$ cat src/rtl/pfd_charge_pump.sv
// pfd_charge_pump: phase-frequency detector with charge-pump current output.
//
// Compares one-cycle reference and feedback edge pulses, drives up/dn
// enables and a signed charge-pump current, measures the phase error in
// clock cycles and raises a lock indicator after a run of small errors.
//
// Ports:
//   clk                 in   single clock, all state changes on posedge
//   reset               in   synchronous active-high reset
//   ref_edge            in   one-cycle pulse on a reference-clock edge
//   fb_edge             in   one-cycle pulse on a divided-VCO edge
//   output_current_real out  signed 19-bit pump current (loop filter input)
//   up / dn             out  charge-pump source / sink enables
//   phase_err           out  signed cycle count of last comparison (+ = ref leads)
//   phase_valid         out  one-cycle pulse when phase_err updates
//   lock                out  lock indicator
module pfd_charge_pump #(
  parameter int unsigned I_UP       = 1000,
  parameter int unsigned I_DN       = 1000,
  parameter int unsigned DEADZONE   = 2,
  parameter int unsigned LOCK_WIDTH = 4,
  parameter int unsigned LOCK_COUNT = 16
) (
  input  logic               clk,
  input  logic               reset,
  input  logic               ref_edge,
  input  logic               fb_edge,
  output logic signed [18:0] output_current_real,
  output logic               up,
  output logic               dn,
  output logic signed [15:0] phase_err,
  output logic               phase_valid,
  output logic               lock
);

  localparam logic [18:0] I_UP_C   = 19'(I_UP);
  localparam logic [18:0] I_DN_C   = 19'(I_DN);
  localparam logic [3:0]  DZ_C     = 4'(DEADZONE);
  localparam logic [15:0] LWIDTH_C = 16'(LOCK_WIDTH);
  localparam logic [7:0]  LCOUNT_C = 8'(LOCK_COUNT);

  typedef enum logic [1:0] {S_IDLE, S_UP, S_DN, S_RST} state_e;

  state_e             state_q, state_d;
  logic [14:0]        width_q, width_d;
  logic [3:0]         rst_cnt_q, rst_cnt_d;
  logic               pend_ref_q, pend_ref_d;
  logic               pend_fb_q, pend_fb_d;
  logic signed [15:0] phase_err_q, phase_err_d;
  logic               phase_valid_q, phase_valid_d;
  logic [7:0]         lock_cnt_q, lock_cnt_d;
  logic               lock_q, lock_d;

  logic [14:0]        width_inc_s;
  logic               pr_s, pf_s;
  logic [15:0]        abs_err_s;

  // State and datapath registers with synchronous reset.
  always_ff @(posedge clk) begin
    if (reset) begin
      state_q       <= S_IDLE;
      width_q       <= 15'd0;
      rst_cnt_q     <= 4'd0;
      pend_ref_q    <= 1'b0;
      pend_fb_q     <= 1'b0;
      phase_err_q   <= 16'sd0;
      phase_valid_q <= 1'b0;
      lock_cnt_q    <= 8'd0;
      lock_q        <= 1'b0;
    end else begin
      state_q       <= state_d;
      width_q       <= width_d;
      rst_cnt_q     <= rst_cnt_d;
      pend_ref_q    <= pend_ref_d;
      pend_fb_q     <= pend_fb_d;
      phase_err_q   <= phase_err_d;
      phase_valid_q <= phase_valid_d;
      lock_cnt_q    <= lock_cnt_d;
      lock_q        <= lock_d;
    end
  end

  // Width counter saturates instead of wrapping for very large phase errors.
  assign width_inc_s = (width_q == 15'h7FFF) ? width_q : (width_q + 15'd1);
  // Edges arriving on the final RST cycle still count as pending.
  assign pr_s = pend_ref_q | ref_edge;
  assign pf_s = pend_fb_q  | fb_edge;

  // Next-state logic for the detector FSM, width counter and pending flags.
  always_comb begin
    state_d       = state_q;
    width_d       = width_q;
    rst_cnt_d     = rst_cnt_q;
    pend_ref_d    = pend_ref_q;
    pend_fb_d     = pend_fb_q;
    phase_err_d   = phase_err_q;
    phase_valid_d = 1'b0;
    case (state_q)
      S_IDLE: begin
        if (ref_edge && fb_edge) begin
          phase_err_d   = 16'sd0;
          phase_valid_d = 1'b1;
        end else if (ref_edge) begin
          state_d = S_UP;
          width_d = 15'd1;
        end else if (fb_edge) begin
          state_d = S_DN;
          width_d = 15'd1;
        end else begin
          state_d = S_IDLE;
        end
      end
      S_UP: begin
        if (fb_edge) begin
          state_d       = S_RST;
          rst_cnt_d     = DZ_C;
          phase_err_d   = $signed({1'b0, width_q});
          phase_valid_d = 1'b1;
        end else begin
          width_d = width_inc_s;
        end
      end
      S_DN: begin
        if (ref_edge) begin
          state_d       = S_RST;
          rst_cnt_d     = DZ_C;
          phase_err_d   = -$signed({1'b0, width_q});
          phase_valid_d = 1'b1;
        end else begin
          width_d = width_inc_s;
        end
      end
      S_RST: begin
        if (rst_cnt_q <= 4'd1) begin
          pend_ref_d = 1'b0;
          pend_fb_d  = 1'b0;
          rst_cnt_d  = 4'd0;
          if (pr_s && !pf_s) begin
            state_d = S_UP;
            width_d = 15'd1;
          end else if (pf_s && !pr_s) begin
            state_d = S_DN;
            width_d = 15'd1;
          end else begin
            state_d = S_IDLE;
          end
        end else begin
          rst_cnt_d  = rst_cnt_q - 4'd1;
          pend_ref_d = pr_s;
          pend_fb_d  = pf_s;
        end
      end
      default: begin
        state_d = S_IDLE;
      end
    endcase
  end

  assign abs_err_s = phase_err_q[15] ? (16'd0 - phase_err_q) : phase_err_q;

  // Lock counter evaluates the comparison one cycle after phase_valid.
  always_comb begin
    lock_cnt_d = lock_cnt_q;
    if (phase_valid_q) begin
      if (abs_err_s <= LWIDTH_C) begin
        lock_cnt_d = (lock_cnt_q >= LCOUNT_C) ? LCOUNT_C : (lock_cnt_q + 8'd1);
      end else begin
        lock_cnt_d = 8'd0;
      end
    end else begin
      lock_cnt_d = lock_cnt_q;
    end
    lock_d = (lock_cnt_d == LCOUNT_C);
  end

  assign up                  = (state_q == S_UP) || (state_q == S_RST);
  assign dn                  = (state_q == S_DN) || (state_q == S_RST);
  assign output_current_real = $signed(up ? I_UP_C : 19'd0) - $signed(dn ? I_DN_C : 19'd0);
  assign phase_err           = phase_err_q;
  assign phase_valid         = phase_valid_q;
  assign lock                = lock_q;

endmodule
$ cat config.mk
export PLATFORM = ihp-sg13g2
export DESIGN_NAME = pfd_charge_pump
export DESIGN_NICKNAME = d
export VERILOG_FILES = /design/src/rtl/pfd_charge_pump.sv
export SDC_FILE = /design/constraint.sdc
export NUM_CORES = 1
export LEC_CHECK = 0
export ABC_AREA = 1
export ABC_CLOCK_PERIOD_IN_PS = 4600
export BUFFER_PORTS_ARGS = -buffer_cell sg13g2_buf_1
export CAP_MARGIN = 20
export CORE_ASPECT_RATIO = 1.75
export CORE_MARGIN = 20
export CORE_UTILIZATION = 41
export CTS_CLUSTER_SIZE = 6
export DETAILED_ROUTE_END_ITERATION = 16
export SLEW_MARGIN = 40
export SYNTH_ARGS = -nofsm -noshare
export SYNTH_HDL_FRONTEND = slang
export SYNTH_SLANG_ARGS = --single-unit
$ cat constraint.sdc
create_clock -name clk -period 4.6 [get_ports clk]
set_input_delay 0 -clock clk [delete_from_list [all_inputs] [get_ports clk]]
set_output_delay 0 -clock clk [all_outputs]
set_load 0.01 [all_outputs]
==> impl_metrics.csv, run 1 <==
group,metric,value,unit
clock_network,cts-htree-levels,3,
die,core_area,0.01274,mm^2
drt,dr.pass1.iters,4,
worst_hold_path,holdPathStages,4,
yosys,synthCells,404,
grt,overflow,0,
yosys,yosys_warnings,1,
power_and_ir_drop,p_leak,416.3,nW
power_and_ir_drop,ir_worst_vdd,2793,uV
power_and_ir_drop,pwr-share-seq,48.2,%
yosys,synth.area.top_cells,"dfrbpq_1 (45%), nand2_1 (9.7%), a21oi_1 (7.2%)",
final_layout,drive_above_1_share,6.375,%
setup_path,r2r_end,"width_q[3]",
setup_path,reg2regPathDepth,14,
sta,grt_setup_unrepaired,"no",
flow_run,max-cap-violations,0,
power_and_ir_drop,swShare,33.44,%
status,status,"finished clean",
sta,fmax,0.4678,GHz
drt,drc_errors,0,
setup_path,crit_arrival,2.20,ns
final_layout,diodes,0,
die,start_util,42.34,%
drt,drt_wl_total,10.21,mm
drt,wl_per_cell,20.33,um
setup_path,cpPeakStageDelay,0.23,ns
sta,drv_fanout,0,
yosys,netlist_area,0.005392,mm^2
power_and_ir_drop,net-switching-power,0.5205,mW
drt,wl_metal2,6.085,mm
placement,io_buffers,39,
die,tap_cells,0,
setup_path,required,4.66,ns
power_and_ir_drop,clockPowerShare,16.6,%
power_and_ir_drop,p_comb_share,35.2,%
die,die_x,126.7,um
sta,slew_headroom,84.61,%
yosys,synth_ff_type,"dfrbpq_1",
yosys,synth_top_area_share,44.52,%
sta,tightest_slew,0.3859,ns
grt,grt_pass1_wl,16.16,mm
clock_network,root_buffer,"buf_8",
worst_hold_path,hp-start,"ref_edge",
clock_network,hold_buffers,0,
clock_network,clk_pin_slew,0.03,ns
sta,post-route-min-period,2.138,ns
die,rows,39,
setup_path,worst-setup-path-type,"reg2reg",
grt,track_usage,6.043,%
setup_path,crit_slowest_cell,"dfrbpq_1",
final_layout,final_area,0.006222,mm^2
final_layout,nets,501,
clock_network,cts_num_sinks,49,
sta,setup_viol,0,
power_and_ir_drop,p_per_area,250.1,mW/mm^2
sta,hold_viol_final,0,
clock_network,clk_latency,0.18,ns
grt,grt_pass1_vias,2609,
clock_network,cts_buffers,9,
power_and_ir_drop,p_int,1.035,mW
clock_network,post-cts-setup-buffers,0,
setup_path,crit_path_max_fanout,8,
sta,period_share,46.47,%
final_layout,final_cell_mix,"nand2_1 (72), buf_1 (58), inv_1 (49), dfrbpq_1 (49), tiehi (49)",
sta,skew,0.002608,ns
yosys,yosysTopAreaCell,"dfrbpq_1",
final_layout,syn_to_final_growth,15.38,%
placement,gp_congestion,0.4826,
die,die-area,0.02429,mm^2
placement,placedInstanceArea,0.005971,mm^2
drt,antenna_left,0,
clock_network,cts.repair.resized,0,
die,ios,43,
drt,wl_metal4,316,um
clock_network,cts_buffer_depth,2,
drt,dr_total_vias,2774,
final_layout,layout_commonest_cell,"nand2_1",
yosys,ys_ff_latch,49,
setup_path,end_kind,"flip-flop",
sta,fin_setup_tns,0,ns
yosys,ys_seq_area_share,44.52,%
drt,via_per_inst,5.526,
setup_path,ff2ff_setup_slack,2.46,ns
drt,first_iter_violations,136,
setup_path,reg2reg_from,"width_q[1]",
worst_hold_path,hold_class,"in2reg",
clock_network,cts_tree,"done",
yosys,avgSynthCellArea,13.35,um^2
grt,grt_max_degree,9,
setup_path,cp_cell_sequence,"nand2_2, nor3_2, nand4_1, nor3_2, nand3_1, nor3_2, nand3_1, nand2_2, nand2_2, buf_1, buf_1, nand2_1, nand2_1, nor2_1",
worst_hold_path,holdPathEnd,"state_q[1]",
grt,grt_antenna_before_repair,0,
sta,drv_slew,0,
placement,dp_hpwl,8.259,mm
setup_path,start_kind,"flip-flop",
drt,wl_metal3,3.804,mm
die,die_h,191.7,um
yosys,yosysUniqueCellTypes,30,
## synth_stat cells, types with 2 or more instances
cell,instances
inv_2,2
o21ai_1,23
dfrbpq_1,49
nor4_1,4
a21oi_2,2
a22oi_1,7
nor2_1,47
inv_1,42
a21o_1,2
nor3_2,4
xnor2_1,3
nand2b_1,2
nand3_1,31
nand3b_1,9
nor3_1,7
nand4_1,6
a21oi_1,43
nand2_2,5
and3_1,2
nand2_1,72
buf_1,25
nor2_2,9
## layer usage
| layer | vias up | track usage, % | part of all wire (%) |
|---|---|---|---|
| Metal4 | 0 | 0 | 3.1 |
| Metal3 | 55 | 7.957 | 37 |
| Metal2 | 1221 | 17.40 | 60 |
| Metal5 | - | 0 | 0 |
| Metal1 | 1498 | - | - |
## per-stage QoR
| step | util (%) | setup WS (ns) | power (mW) | cells | hold slack, ns |
|---|---|---|---|---|---|
| after floorplan | - | 2.989 | 1.157 | 454 | 0.1673 |
| after global placement | 46.88 | 2.581 | 1.300 | 486 | 0.2364 |
| after detailed placement | 46.88 | 2.494 | 1.308 | 486 | 0.2384 |
| after CTS | 48.85 | 2.471 | 1.572 | 502 | 0.1191 |
| after global routing | 48.85 | 2.248 | 1.665 | 502 | 0.1441 |
| final | 48.85 | 2.462 | 1.556 | 502 | 0.1381 |
## worst max path at each step
stage | start | to | slack [ns]
CTS | width_q[1] | width_q[3] | 2.47
finish | width_q[1] | width_q[3] | 2.46
global route | width_q[1] | width_q[3] | 2.25
detailed placement | width_q[1] | width_q[3] | 2.49
floorplan | width_q[1] | width_q[13] | 2.99
global placement | width_q[1] | width_q[3] | 2.58
## kinds of logic (layout without fill, tap and decap cells)
| kind of cell | after synthesis | after routing | share of synthesized area [%] |
|---|---|---|---|
| compound gates | 77 | 77 | 13.52 |
| xor+xnor | 4 | 4 | 1.077 |
| flops | 49 | 49 | 44.52 |
| buf+inv | 70 | 118 | 8.311 |
| simple gates | 202 | 202 | 32.30 |
| other cells | 2 | 52 | 0.2692 |
## critical path: cells and delay by family (launching register included)
kind / cells / cell delay, ns
flops: 1 / 0.23
buf+inv: 2 / 0.36
simple gates: 12 / 1.40
## sequential cells by signal (all words and copies together) (netlist names)
signal / count
lock: 1
lock_cnt_q: 8
phase_err: 16
width_q: 15
rst_cnt_q: 4
pend_fb_q: 1
pend_ref_q: 1
state_q: 2
phase_valid: 1
## final cells by class
type                       count  area [um^2]
clock buffer                   9        212.3
clock inverter                 7        38.10
fill                         819         6516
multi-input combinational    283         2529
inverter                      44        243.1
timing repair buffer          58        420.9
sequential                    49         2400
tie                           52        377.4
## power groups by stage
stage,clock network (mW),registers [mW],logic [mW]
after global placement,0,0.754,0.546
after global routing,0.283,0.759,0.623
after CTS,0.268,0.750,0.554
after floorplan,0,0.746,0.411
final,0.259,0.749,0.548
after detailed placement,0,0.756,0.552
Note: power is estimated with default switching activity, not from simulation.
==> run 2: changes to the inputs <==
ABC_AREA = 0   (was 1)
ABC_CLOCK_PERIOD_IN_PS = 2200   (was 4600)
clock period = 2.2 ns   (was 4.6 ns; I/O delays follow)
==> impl_metrics.csv, run 2 <==
group,metric,value,unit
final_layout,drive_above_1_share,3.050,%
final_layout,layout_commonest_cell,"buf_1",
setup_path,cp_top_family,"simple AND/OR/NAND/NOR gates",
drt,wl_metal2,6.362,mm
die,start_util,42.46,%
setup_path,start_kind,"flip-flop",
grt,grt_pass1_vias,2592,
grt,track_usage,6.476,%
placement,place_ws,0.6097,ns
final_layout,syn_to_final_growth,12.41,%
sta,holdWs,0.03746,ns
yosys,synthCells,370,
placement,place_inst,443,
flow_run,max-cap-violations,0,
yosys,yosys_warnings,1,
sta,setup_viol,0,
yosys,ys_ff_latch,49,
setup_path,crit_arrival,1.65,ns
clock_network,post-cts-setup-buffers,0,
clock_network,root_buffer,"buf_8",
die,rows,39,
drt,antenna_left,0,
clock_network,cts.repair.resized,0,
drt,first_iter_violations,165,
drt,dr_total_vias,2737,
clock_network,cts_tree,"done",
grt,grt_pass1_wl,17.24,mm
setup_path,cp_cell_sequence,"or4_2, nor3_2, nand3b_1, o21ai_1, a21o_1, a221oi_1",
power_and_ir_drop,p_per_area,340.9,mW/mm^2
clock_network,hold_buffers,0,
sta,grt_setup_unrepaired,"no",
drt,drc_errors,0,
worst_hold_path,hold_class,"in2reg",
die,tap_cells,0,
final_layout,final_area,0.006080,mm^2
yosys,synth.area.top_cells,"dfrbpq_1 (44%), a21oi_1 (6.4%), o21ai_1 (6.4%)",
power_and_ir_drop,p_leak,432.5,nW
final_layout,fin_cells,459,
setup_path,crit_slowest_cell,"or4_2",
clock_network,clk_pin_slew,0.03,ns
sta,hold_viol_final,0,
grt,grt_antenna_before_repair,0,
sta,slew_headroom,75.90,%
sta,tightest_slew,0.6042,ns
grt,grt_max_degree,9,
final_layout,largest_reg_flops,16,
sta,fin_setup_tns,0,ns
drt,wl_metal4,890,um
setup_path,worst-setup-path-type,"reg2reg",
die,die_h,191.9,um
placement,gp_congestion,0.4822,
drt,via_per_inst,5.963,
final_layout,fillCellCount,793,
clock_network,clk_latency,0.17,ns
yosys,synth_most_common_cell,"dfrbpq_1",
yosys,ys_seq_area_share,44.38,%
sta,fmax,0.6221,GHz
yosys,avgSynthCellArea,14.62,um^2
placement,placedInstanceArea,0.005830,mm^2
yosys,synth_common_cells,"dfrbpq_1 (49), nor2_1 (40), a21oi_1 (38), o21ai_1 (38), inv_1 (25)",
sta,period_share,73.07,%
grt,overflow,0,
drt,wl_metal3,3.656,mm
yosys,netlist_area,0.005409,mm^2
final_layout,final_cell_mix,"buf_1 (55), dfrbpq_1 (49), tiehi (49)",
clock_network,cts_num_sinks,49,
power_and_ir_drop,ir_worst_vdd,2759,uV
setup_path,end_kind,"flip-flop",
yosys,synth_top_area_share,44.38,%
sta,final.setup.worst_slack,0.5925,ns
yosys,synth_ff_type,"dfrbpq_1",
sta,skew,0.004608,ns
setup_path,cpPeakStageDelay,0.32,ns
clock_network,cts_buffer_depth,2,
die,die_x,126.8,um
yosys,yosysUniqueCellTypes,33,
drt,wl_per_cell,23.85,um
drt,dr.pass1.iters,4,
die,ios,43,
sta,drv_fanout,0,
status,status,"finished clean",
die,core_area,0.01274,mm^2
yosys,yosysTopAreaCell,"dfrbpq_1",
sta,drv_slew,0,
setup_path,crit_path_max_fanout,7,
drt,drt_wl_total,10.95,mm
die,die-area,0.02434,mm^2
setup_path,path_buf_inv,0,
setup_path,required,2.24,ns
placement,dp_hpwl,8.961,mm
sta,post-route-min-period,1.607,ns
clock_network,cts_buffers,9,
final_layout,diodes,0,
final_layout,nets,458,
clock_network,cts-htree-levels,3,
placement,io_buffers,39,
run 2: cell types whose count changed after synthesis, sizes merged, moves of 9 or more:
cell   before  now
nor2       56   40
inv        44   25
nor3       11   20
xnor2       3   12
and2        1   11
nand2      77   23
o21ai      23   38
nand3      31   14
run 2: area by class of cell:
class	count	area [um^2]	share of cell area, %
Multi-Input combinational cell	262	2517	41.39
Sequential cell	49	2400	39.48
Timing Repair Buffer	55	399.2	6.565
Tie cell	52	377.4	6.207
Clock buffer	9	212.3	3.492
Inverter	25	136.1	2.238
Clock inverter	7	38.10	0.6267
run 2: kinds of logic (layout without fill, tap and decap cells):
group / Yosys count / after routing / share of synthesized area [%]
flip-flops: 49 / 49 / 44.38
AO/OA/AOI/OAI: 97 / 97 / 17.54
multiplexers: 1 / 1 / 0.3355
buffers and inverters: 57 / 96 / 8.823
other: 2 / 52 / 0.2684
XOR/XNOR: 14 / 14 / 3.757
AND/OR/NAND/NOR: 150 / 150 / 24.89
run 2: where the power goes:
part	internal [mW]	switching (mW)
combinational	0.0907	0.182
sequential	1.24	0.0241
clock	0.310	0.222
run 2: per-layer routing:
metal / GRT usage [%] / share of wire (%)
Metal2: 19.59 / 58
Metal4: 0.5996 / 8.1
Metal5: 0 / 0.33
Metal3: 7.321 / 33
run 2: metrics by stage:
step                      power, mW  util (%)
final                         2.073     47.74
after global routing          2.167     47.74
after CTS                     2.094     47.74
after detailed placement      1.552     45.77
after global placement        1.549     45.77
after floorplan               1.483         -
run 2: path summary, 6_finish.rpt:
check / from / to / slack [ns] / depth (start not counted)
max: width_q[0] / phase_err[13] / 0.59 / 6
max reg2reg: width_q[0] / phase_err[13] / 0.59 / 6
min: reset / phase_err[0] / 0.04 / 2
min reg2reg: lock_cnt_q[7] / lock_cnt_q[7] / 0.29 / 1
